**config.mk**
```make
export PLATFORM = ihp-sg13g2
export DESIGN_NAME = regfile_wb_sched_flat
export DESIGN_NICKNAME = d
export VERILOG_FILES = /design/src/rtl/regfile_wb_sched_pkg.sv /design/src/rtl/regfile_wb_sched_if.sv /design/src/rtl/regfile_wb_sched_arb.sv /design/src/rtl/regfile_wb_sched.sv /design/src/flat_wrapper.sv
export SDC_FILE = /design/constraint.sdc
export NUM_CORES = 1
export LEC_CHECK = 0
export ABC_AREA = 1
export BUFFER_PORTS_ARGS = -buffer_cell sg13g2_buf_4
export CAP_MARGIN = 20
export CELL_PAD_IN_SITES_DETAIL_PLACEMENT = 0
export CELL_PAD_IN_SITES_GLOBAL_PLACEMENT = 1
export CORE_MARGIN = 20
export CORE_UTILIZATION = 27
export CTS_CLUSTER_DIAMETER = 200
export DETAILED_ROUTE_END_ITERATION = 12
export HOLD_SLACK_MARGIN = 0.15
export PLACE_DENSITY = 0.66
export REMOVE_ABC_BUFFERS = 1
export SLEW_MARGIN = 40
export SYNTH_ARGS = -nofsm -noshare
export SYNTH_HDL_FRONTEND = slang
export SYNTH_SLANG_ARGS = --single-unit
export TNS_END_PERCENT = 5
```
**constraint.sdc**
```tcl
create_clock -name clk -period 3.8 [get_ports clk]
set_clock_uncertainty 0.05 [all_clocks]
set_input_delay 0.38 -clock clk [delete_from_list [all_inputs] [get_ports clk]]
set_output_delay 0.38 -clock clk [all_outputs]
set_load 0.02 [all_outputs]
```
**src/rtl/regfile_wb_sched_pkg.sv**
```systemverilog
// regfile_wb_sched_pkg: shared sizes, register-zero constant and requester indices
package regfile_wb_sched_pkg;
    localparam int NREQ = 3;
    localparam int AW = 5;
    localparam int DW = 32;
    localparam int IW = (NREQ > 1) ? $clog2(NREQ) : 1;
    localparam int NREG = 1 << AW;
    localparam int REQ_ALU = 0;
    localparam int REQ_LOAD = 1;
    localparam int REQ_MULDIV = 2;
    typedef logic [AW-1:0] reg_t;
    typedef logic [DW-1:0] data_t;
    localparam reg_t REG_ZERO = '0;
endpackage

```
**src/rtl/regfile_wb_sched_if.sv**
```systemverilog
// regfile_wb_sched_if: write-back requests, scoreboard reserve/query and register-file write port
//   master: execution units / decode side; slave: the scheduler
interface regfile_wb_sched_if;
    import regfile_wb_sched_pkg::*;
    logic [NREQ-1:0] req_valid;
    logic [NREQ*AW-1:0] req_addr;
    logic [NREQ*DW-1:0] req_data;
    logic [NREQ-1:0] req_ready;
    logic hold;
    logic resv_valid;
    reg_t resv_reg;
    reg_t busy_reg1;
    reg_t busy_reg2;
    logic busy1;
    logic busy2;
    logic we;
    reg_t write_reg;
    data_t write_data;
    modport master (
        output req_valid, req_addr, req_data, hold, resv_valid, resv_reg, busy_reg1, busy_reg2,
        input req_ready, busy1, busy2, we, write_reg, write_data
    );
    modport slave (
        input req_valid, req_addr, req_data, hold, resv_valid, resv_reg, busy_reg1, busy_reg2,
        output req_ready, busy1, busy2, we, write_reg, write_data
    );
endinterface

```
**src/rtl/regfile_wb_sched_arb.sv**
```systemverilog
// rr_arbiter: combinational round-robin pick, scanning from last+1 and wrapping
//   req: request vector; last: previously granted index
//   gnt: one-hot grant; idx: granted index (last when none); any: a grant was made
module rr_arbiter #(
    parameter int NREQ = 3,
    parameter int IW = (NREQ > 1) ? $clog2(NREQ) : 1
) (
    input  logic [NREQ-1:0] req,
    input  logic [IW-1:0]   last,
    output logic [NREQ-1:0] gnt,
    output logic [IW-1:0]   idx,
    output logic            any
);
    always_comb begin
        gnt = '0;
        idx = last;
        any = 1'b0;
        for (int k = 1; k <= NREQ; k++) begin
            logic [IW-1:0] j;
            j = IW'((int'(last) + k) % NREQ);
            if (!any && req[j]) begin
                any = 1'b1;
                idx = j;
                gnt[j] = 1'b1;
            end
        end
    end
endmodule

```
**src/rtl/regfile_wb_sched.sv**
```systemverilog
// regfile_wb_sched: shares the register-file write port among requesters and tracks pending writes
//   clk, rst_n: clock and asynchronous active-low reset
//   bus: requests/grants, hold, reservation, busy queries and the registered write port
module regfile_wb_sched
    import regfile_wb_sched_pkg::*;
(
    input logic clk,
    input logic rst_n,
    regfile_wb_sched_if.slave bus
);
    logic [NREQ-1:0] gnt;
    logic [IW-1:0] idx;
    logic [IW-1:0] last;
    logic any;
    reg_t g_addr;
    data_t g_data;
    logic we;
    reg_t write_reg;
    data_t write_data;
    logic [NREG-1:0] pend;
    logic [NREG-1:0] pend_nxt;
    rr_arbiter #(.NREQ(NREQ), .IW(IW)) u_arb (
        .req  (bus.req_valid & {NREQ{~bus.hold}}),
        .last (last),
        .gnt  (gnt),
        .idx  (idx),
        .any  (any)
    );
    assign g_addr = bus.req_addr[int'(idx)*AW +: AW];
    assign g_data = bus.req_data[int'(idx)*DW +: DW];
    // $0 writes still take the slot and move the pointer; only WE is suppressed
    always_ff @(posedge clk or negedge rst_n) begin
        if (!rst_n) begin
            last <= IW'(NREQ - 1);
            we <= 1'b0;
            write_reg <= REG_ZERO;
            write_data <= '0;
        end else begin
            we <= any && (g_addr != REG_ZERO);
            if (any) begin
                last <= idx;
                write_reg <= g_addr;
                write_data <= g_data;
            end
        end
    end
    // reservation applied after the clear so a same-edge re-reservation keeps the bit set
    always_comb begin
        pend_nxt = pend;
        if (we) pend_nxt[write_reg] = 1'b0;
        if (bus.resv_valid) pend_nxt[bus.resv_reg] = 1'b1;
        pend_nxt[0] = 1'b0;
    end
    always_ff @(posedge clk or negedge rst_n) begin
        if (!rst_n) pend <= '0;
        else pend <= pend_nxt;
    end
    assign bus.req_ready = gnt;
    assign bus.we = we;
    assign bus.write_reg = write_reg;
    assign bus.write_data = write_data;
    assign bus.busy1 = pend[bus.busy_reg1];
    assign bus.busy2 = pend[bus.busy_reg2];
endmodule

```
**src/flat_wrapper.sv**
```systemverilog
// flat-port wrapper written by rule: the top's interface ports become plain ports
module regfile_wb_sched_flat import regfile_wb_sched_pkg::*;
  (clk, rst_n, bus_req_valid, bus_req_addr, bus_req_data, bus_hold, bus_resv_valid, bus_resv_reg, bus_busy_reg1, bus_busy_reg2, bus_req_ready, bus_busy1, bus_busy2, bus_we, bus_write_reg, bus_write_data);
  regfile_wb_sched_if bus_i ();
  input logic clk;
  input logic rst_n;
  input wire logic [$bits(bus_i.req_valid)-1:0] bus_req_valid;
  input wire logic [$bits(bus_i.req_addr)-1:0] bus_req_addr;
  input wire logic [$bits(bus_i.req_data)-1:0] bus_req_data;
  input wire logic [$bits(bus_i.hold)-1:0] bus_hold;
  input wire logic [$bits(bus_i.resv_valid)-1:0] bus_resv_valid;
  input wire logic [$bits(bus_i.resv_reg)-1:0] bus_resv_reg;
  input wire logic [$bits(bus_i.busy_reg1)-1:0] bus_busy_reg1;
  input wire logic [$bits(bus_i.busy_reg2)-1:0] bus_busy_reg2;
  output wire logic [$bits(bus_i.req_ready)-1:0] bus_req_ready;
  output wire logic [$bits(bus_i.busy1)-1:0] bus_busy1;
  output wire logic [$bits(bus_i.busy2)-1:0] bus_busy2;
  output wire logic [$bits(bus_i.we)-1:0] bus_we;
  output wire logic [$bits(bus_i.write_reg)-1:0] bus_write_reg;
  output wire logic [$bits(bus_i.write_data)-1:0] bus_write_data;
  assign bus_i.req_valid = bus_req_valid;
  assign bus_i.req_addr = bus_req_addr;
  assign bus_i.req_data = bus_req_data;
  assign bus_i.hold = bus_hold;
  assign bus_i.resv_valid = bus_resv_valid;
  assign bus_i.resv_reg = bus_resv_reg;
  assign bus_i.busy_reg1 = bus_busy_reg1;
  assign bus_i.busy_reg2 = bus_busy_reg2;
  assign bus_req_ready = bus_i.req_ready;
  assign bus_busy1 = bus_i.busy1;
  assign bus_busy2 = bus_i.busy2;
  assign bus_we = bus_i.we;
  assign bus_write_reg = bus_i.write_reg;
  assign bus_write_data = bus_i.write_data;
  regfile_wb_sched u_core (.clk(clk), .rst_n(rst_n), .bus(bus_i));
endmodule
```
==> results.md, run 1 <==
- Number of tap instances: 0
- Clock root buffer master: sg13g2_buf_8
- Maximum clock frequency: roughly 420 MHz
- Pins over their fanout limit: 1
- Min Clock Period, post-route: 2.37 ns
- Worst Reg-to-Reg Cells: 15
- Mapped cell area: around 7800 sq um
- Net total in the final layout: roughly 900
- Setup crit end kind: flop
- Commonest non-fill, non-tap cells in the layout: 175 x sg13g2_buf_4, 94 x sg13g2_o21ai_1, 91 x sg13g2_inv_1, 71 x sg13g2_dfrbpq_1
- Worst-path clk slew: about 0.03 ns
- Number of CTS-inserted buffers: 17
- Clock Sinks: approximately 70
- Antenna violations before repair: 0
- Synthesized-area fraction occupied by ao, oa, aoi and oai cells: between 20 and 30%
- Number of flip-flops under the largest register name: 32
- First-pass GRT wire length: ~35000 um
- Number of instances in the placed design: 752
- Starting density of the core: approximately 28%
- Overall overflow remaining after global route: 0
- Fraction of the mapped netlist area in simple logic gates: between 15 and 20%
- Number of hold buffers added after cts: 0
- Post-detail-place hpwl: just under 20000 um
- Worst flop-to-flop path startpoint: u_core.last[1]
- Critical Path Fanout Max: 8
- Width of the chip: about 210 um
- IO Pins: roughly 180
- Failing checks: max-fanout violations
- Most common library cell in the layout ignoring fill and taps: sg13g2_buf_4
- Share of the core filled with cells: approximately two fifths
- Post-synth cell types: 22
- Combinational family with the most area after synthesis: compound AO/OA/AOI/OAI gates
- Synthesis-stage register bit count: 71
- H-tree levels: 4
- Sequential element share of the synthesized area: approximately 45%
- Post-route clock period utilization: 62.4%
- Xor and xnor area share after synthesis: less than 1%
- Area taken by multi-input logic gates: between 3000 and 4000 sq um
- Data required time at the worst endpoint: ~4 ns
- Vertical die dimension: ~210 um
- Detailed-route wire length per cell: about 30 um
- Count of nets left with antenna violations after detail routing: 0
- Tightest Hold Check Type: reg2reg
- Share of synthesized area spent on multiplexers: 0%
- DRT iter0 DRCs: 241
- Synthesized netlist cell count: between 500 and 600
- Max-cap violation count: 0
- Total of buffers placed on input and output ports: 175
- Area occupied by registers: 3480 sq um
- Final setup viols: 0
- Outcome: complete, but fails checks
- Total length of routed wires: about 24000 um
- Accumulated negative setup slack: 0 ns
- Maximum number of pins on one net before global-route repair: 17
- Fraction of final layout cells sized beyond drive strength 1: between 20% and 30%
- Global-route usage over all layers: 7.17%
- Type of origin of the critical path: flop
- Quantity of gates resized following cts: 0
- Bufs on Longest Clock Path: 2
- Critical hold path startpoint: u_core.pend[10]
- Via-to-Cell Ratio: 6.12
- VDD IR max: around 4.5 mV
- Last weighted congestion value of the routability-driven placer: 0.648
- Total number of vias: approximately 4800
- Clock latency on the worst-skew pair: about 0.29 ns
- Core Area: between 20000 and 30000 sq um
- Post-route DRC: 0
- Synth warnings: 1
- Vias in the first global route: about 5000
- Cell depth of the worst hold path: 2
- Hold violation count in the final report: 0
- Static leakage power: 1150 nW
- Cell row count: between 40 and 50
- Post CTS Setup Buffer Count: 0
- Slew @ Worst Pin: approximately 0.52 ns
- Data arrival time at the worst-slack endpoint: 2.48 ns
- Number of standard cells in the final layout excluding fillers: between 700 and 800
- Setup slack of the most critical reg-to-reg path: between 1 and 1.5 ns
- Diode insertion count for antenna repair: 0
- Pwr per Cell Area: 445 nW/um^2
- Synth Area per Inst: between 10 and 15 sq um
- Hold Crit Endpoint: u_core.pend[10]
- Max-slew violation total from the final report: 0
- Layout Area Growth over Synthesis: 42.0%
- Number of filler cells placed in the layout: between 1500 and 2000
- TritonRoute pass-1 iters: 4
- Max-Slew Margin vs Limit: between 70% and 80%
- R2r endpoint: u_core.bus.write_data[11]
- Area enclosed by the die boundary: roughly 44000 sq um
- Setup repair after global routing missed its margin: no
- Clock tree from TritonCTS: done
- Start-to-end type of the worst setup path: reg2reg
## cell families after synthesis
logic type	count (synthesis)
compound gates	233
flops	71
xor+xnor	1
buf+inv	117
simple gates	146
## area by class of cell
cell class	instances	share of cell area, %
clock buffers	17	6.77
clock inverters	9	0.442
inverters	83	4.19
multi-input cells	380	31.4
flip-flops and latches	71	31.4
repair buffers	218	25.8
## per-layer routing
| layer | up-vias | wire length, um | share of wire (%) | global-route usage (%) |
|---|---|---|---|---|
| Metal4 | 0 | 388 | 1.7 | 0 |
| Metal3 | 94 | 12600 | 54 | 13.6 |
| Metal1 | 2439 | - | - | - |
| Metal2 | 2229 | 10500 | 45 | 15.1 |
| Metal5 | - | 0 | 0 | 0 |
## synth_stat cells
| cell | instances | area share (%) |
|---|---|---|
| sg13g2_buf_2 | 3 | 0.35 |
| sg13g2_xnor2_1 | 1 | 0.19 |
| sg13g2_dfrbpq_1 | 71 | 45 |
| sg13g2_nand4_1 | 2 | 0.28 |
| sg13g2_inv_1 | 82 | 5.7 |
| sg13g2_nand2b_1 | 4 | 0.47 |
| sg13g2_o21ai_1 | 94 | 11 |
| sg13g2_nand2_1 | 45 | 4.2 |
| sg13g2_a21oi_1 | 69 | 8.0 |
| sg13g2_nor2b_1 | 6 | 0.70 |
| sg13g2_nand2_2 | 4 | 0.56 |
| sg13g2_nor2b_2 | 2 | 0.33 |
| sg13g2_dlygate4sd1_1 | 1 | 0.19 |
| sg13g2_a21o_1 | 1 | 0.16 |
| sg13g2_nor2_2 | 5 | 0.70 |
| sg13g2_buf_1 | 23 | 2.1 |
| sg13g2_and2_1 | 2 | 0.23 |
| sg13g2_nor2_1 | 26 | 2.4 |
| sg13g2_inv_8 | 1 | 0.23 |
| sg13g2_a22oi_1 | 69 | 9.6 |
| sg13g2_buf_8 | 7 | 2.1 |
| sg13g2_nand3_1 | 50 | 5.8 |
## how the worst max path moves through the flow
stage	startpoint	to	slack [ns]	cells past startpoint
2_1_floorplan	bus_req_valid[2]	bus_req_ready[1]	1.04	8
3_3_place_gp	bus_hold	u_core.bus.write_data[0]	1.43	17
3_5_place_dp	bus_req_valid[2]	u_core.bus.write_data[28]	1.30	18
4_1_cts	u_core.last[1]	u_core.bus.write_data[28]	1.42	15
5_1_grt	u_core.last[1]	u_core.bus.write_data[28]	1.18	16
6_report	u_core.last[1]	u_core.bus.write_data[11]	1.43	15
## critical path: stages (launching register included)
cell and delay [ns]:
sg13g2_dfrbpq_1 0.24, sg13g2_xnor2_1 0.21, sg13g2_nor2b_2 0.08, sg13g2_nor2_2 0.09, sg13g2_o21ai_1 0.11, sg13g2_nor2b_2 0.12, sg13g2_nor2b_1 0.05, sg13g2_nand2_1 0.06
sg13g2_nand2_2 0.08, sg13g2_buf_1 0.18, sg13g2_nor2_2 0.20, sg13g2_buf_1 0.19, sg13g2_buf_1 0.15, sg13g2_buf_1 0.20, sg13g2_a22oi_1 0.13, sg13g2_a22oi_1 0.09
## power by group
group          internal [W]  switching (W)  total (W)
logic              0.000848        0.00138    0.00223
registers           0.00161       0.000184    0.00180
clock network      0.000636       0.000262   0.000899
total               0.00310        0.00183    0.00492
## through the flow
step	hold WS [ns]	cell area (sq um)	power, W	setup slack [ns]
finish	0.243	11100	0.00492	1.43
global route	0.231	11100	0.00525	1.18
CTS	0.232	11100	0.00493	1.42
detailed placement	0.237	10300	0.00403	1.30
global placement	0.234	10300	0.00399	1.43
floorplan	0.220	7420	0.00310	1.04
No activity file was read; power rests on OpenSTA's default activity.
==> inputs of run 2 (changes only) <==
==> constraint.sdc (replaced) <==
create_clock -name clk -period 2.2 [get_ports clk]
set_clock_uncertainty 0.05 [all_clocks]
set_input_delay 0.22 -clock clk [delete_from_list [all_inputs] [get_ports clk]]
set_output_delay 0.22 -clock clk [all_outputs]
set_load 0.02 [all_outputs]
==> run 2 against run 1 <==
The run still ends with max-fanout violations unresolved. Utilization rose by 6.5 points. Maximum frequency is 15% higher. Highest routed layer is now Metal5. Critical path depth decreased by 2. Register-to-register slack worse by 1.3 ns. Sequential share of layout area shrank 4.4 points. Via count is 13% higher. Die area is the same. Total power increased by 85%. Global-route usage up 1.0 points.
==> results.md, run 2 (synthesis gave the netlist of run 1 again) <==
- Pwr per Cell Area: 704 nW/um^2
- Diode insertion count for antenna repair: 0
- Share of the core filled with cells: 45.8%
- Number of CTS-inserted buffers: 17
- Internal power contribution: around 0.0057 W
- Static leakage power: between 1000 and 1500 nW
- Slowest stage cell on the critical path: sg13g2_dlygate4sd3_1
- Net total in the final layout: 1022
- Count of nets left with antenna violations after detail routing: 0
- Number of flip-flops under the largest register name: 32
- Max-cap violation count: 0
- Via-to-Cell Ratio: roughly 6.0
- Vertical die dimension: approximately 210 um
- Cell family contributing the most delay on the critical path: simple AND/OR/NAND/NOR gates
- Buffering stage count on the worst path with inverters included: 3
- Most common library cell in the layout ignoring fill and taps: sg13g2_buf_4
- Metal4 usage: less than 1%
- Antenna violations before repair: 0
- Starting density of the core: ~28%
- Combinational Power Share: ~49%
- Total length of routed wires: approximately 28000 um
- Fraction of final layout cells sized beyond drive strength 1: a little under a quarter
- Max-slew violation total from the final report: 0
- Detailed-route wire length per cell: 30.7 um
- Clock tree from TritonCTS: done
- Area enclosed by the die boundary: ~44000 sq um
- Post-detail-place hpwl: slightly above 20000 um
- Width of the chip: roughly 210 um
- Sequential cell fraction of total power: approximately 35%
- Pins over their fanout limit: 1
- Tightest Hold Check Type: in2reg
- Post-route DRC: 0
- Worst-path clk slew: about 0.030 ns
- Post-route clock period utilization: 93.5%
- Clock Sinks: 71
- Commonest non-fill, non-tap cells in the layout: 175 x sg13g2_buf_4, 101 x sg13g2_dlygate4sd3_1, 94 x sg13g2_o21ai_1, 91 x sg13g2_inv_1
- Start-to-end type of the worst setup path: reg2reg
- Max-Slew Margin vs Limit: between 80% and 90%
- Data arrival time at the worst-slack endpoint: 2.17 ns
- Core Area: ~28000 sq um
- Critical Path Fanout Max: 8
- Clock latency on the worst-skew pair: ~0.29 ns
- Total of buffers placed on input and output ports: roughly 180
- Highest-utilization routing layer at the global route stage: Metal2
- Layout Area Growth over Synthesis: 65.5%
- Slew @ Worst Pin: 0.471 ns
- Sw power: approximately 0.0034 W
- Metal3 Use GR: approximately 14%
- Maximum clock frequency: 486 MHz
- Data required time at the worst endpoint: between 2 and 2.5 ns
- Bufs on Longest Clock Path: 2
- Number of instances in the placed design: 757
- Outcome: complete, but fails checks
- Type of origin of the critical path: flop
- Max stage delay on crit path: around 0.39 ns
- IO Pins: about 180
- Sw Share: between 30% and 40%
- Vias in the first global route: approximately 5700
- Last weighted congestion value of the routability-driven placer: ~0.65
- Number of standard cells in the final layout excluding fillers: between 800 and 900
- TritonRoute pass-1 iters: 4
- Clock root buffer master: sg13g2_buf_8
- Min Clock Period, post-route: 2.06 ns
- Setup crit end kind: flop
- Number of tap instances: 0
- VDD IR max: between 10 and 15 mV
- DRT iter0 DRCs: 284
- Pre-CTS setup slack: between 0.15 and 0.2 ns
- Accumulated negative setup slack: 0 ns
- Cell row count: 44
- Overall overflow remaining after global route: 0
- Metal2 track utilization from global routing: 18.9%
- First-pass GRT wire length: 40800 um
- Setup repair after global routing missed its margin: no
- Hold violation count in the final report: 0
- Cell chain of the critical path: xnor2_1 > buf_1 > nor2_1 > nor2_1 > nor2b_2 > nor2b_1 > nand2_1 > nand2_2 > nor2_2 > buf_8 > a22oi_1 > dlygate4sd3_1 > a22oi_1
- H-tree levels: 4
- Global-route usage over all layers: 8.19%
- Total number of vias: between 5000 and 6000
- Worst-case setup margin in the final layout: around 0.14 ns
- Failing checks: max-fanout violations
- Number of filler cells placed in the layout: about 1600
- Clock Power Share: between 15 and 20%
- Final setup viols: 0
- Maximum number of pins on one net before global-route repair: 17
-- run 2: cell types whose count changed in the layout (fill, tap and decap cells not counted) --
cell,previous run,this run
sg13g2_dfrbpq_1,71,69
sg13g2_buf_1,43,56
sg13g2_dfrbpq_2,0,2
sg13g2_buf_2,0,1
sg13g2_dlygate4sd3_1,0,101
sg13g2_nand2_2,4,5
sg13g2_nand2_1,45,44
sg13g2_buf_8,1,4
-- run 2: metal layers --
metal,wire (um),share of wire (%)
Metal3,13500,49
Metal4,950,3.5
Metal5,36,0.13
Metal2,13000,47
-- run 2: worst paths after layout --
kind | slack (ns) | depth (start not counted) | from | end
min in group asynchronous | 0.49 | 2 | rst_n | u_core.bus.write_data[10]
setup reg to reg | 0.14 | 13 | u_core.last[0] | u_core.bus.write_data[29]
setup / recovery | 0.14 | 13 | u_core.last[0] | u_core.bus.write_data[29]
hold / removal | 0.17 | 4 | bus_req_addr[3] | u_core.bus.write_reg[3]
hold reg to reg | 0.25 | 2 | u_core.pend[13] | u_core.pend[13]
max in group asynchronous | 0.90 | 5 | rst_n | u_core.pend[21]
-- run 2: final cells by class --
| cell class | instances | area [sq um] | share of cell area [%] |
|---|---|---|---|
| clock buffer | 17 | 749 | 5.81 |
| clock inverter | 9 | 49.0 | 0.380 |
| sequential | 71 | 3480 | 27.0 |
| multi-input combinational | 380 | 3480 | 27.0 |
| inverter | 83 | 464 | 3.60 |
| timing repair buffer | 336 | 4680 | 36.2 |
-- run 2: metrics by stage --
step | hold WS, ns | power (W) | instance area, sq um
floorplan | 0.220 | 0.00535 | 7420
global placement | 0.234 | 0.00695 | 10300
detailed placement | 0.235 | 0.00704 | 10300
CTS | 0.152 | 0.00871 | 12700
global route | 0.170 | 0.00960 | 12900
finish | 0.168 | 0.00909 | 12900
-- run 2: power by group through the flow --
| stage | sequential [W] | clock [W] | combinational [W] |
|---|---|---|---|
| 6_report | 0.00313 | 0.00154 | 0.00441 |
| 5_1_grt | 0.00319 | 0.00162 | 0.00479 |
| 4_1_cts | 0.00313 | 0.00157 | 0.00401 |
| 3_5_place_dp | 0.00313 | 0 | 0.00390 |
| 3_3_place_gp | 0.00312 | 0 | 0.00383 |
| 2_1_floorplan | 0.00321 | 0 | 0.00214 |
-- run 2: worst register-to-register path, stage delays in order, from the launching register on --
cell	delay (ns)
sg13g2_dfrbpq_2	0.22
sg13g2_xnor2_1	0.20
sg13g2_buf_1	0.12
sg13g2_nor2_1	0.03
sg13g2_nor2_1	0.10
sg13g2_nor2b_2	0.18
sg13g2_nor2b_1	0.06
sg13g2_nand2_1	0.06
sg13g2_nand2_2	0.11
sg13g2_nor2_2	0.14
sg13g2_buf_8	0.12
sg13g2_a22oi_1	0.06
sg13g2_dlygate4sd3_1	0.39
sg13g2_a22oi_1	0.08
-- run 2: what timing repair did --
action / CTS / global route
hold endpoints to repair: 61 / 1
hold buffers: 100 / 1
setup buffers: 0 / 12
resized for setup: 0 / 5
endpoints found under the setup margin: 0 / 15
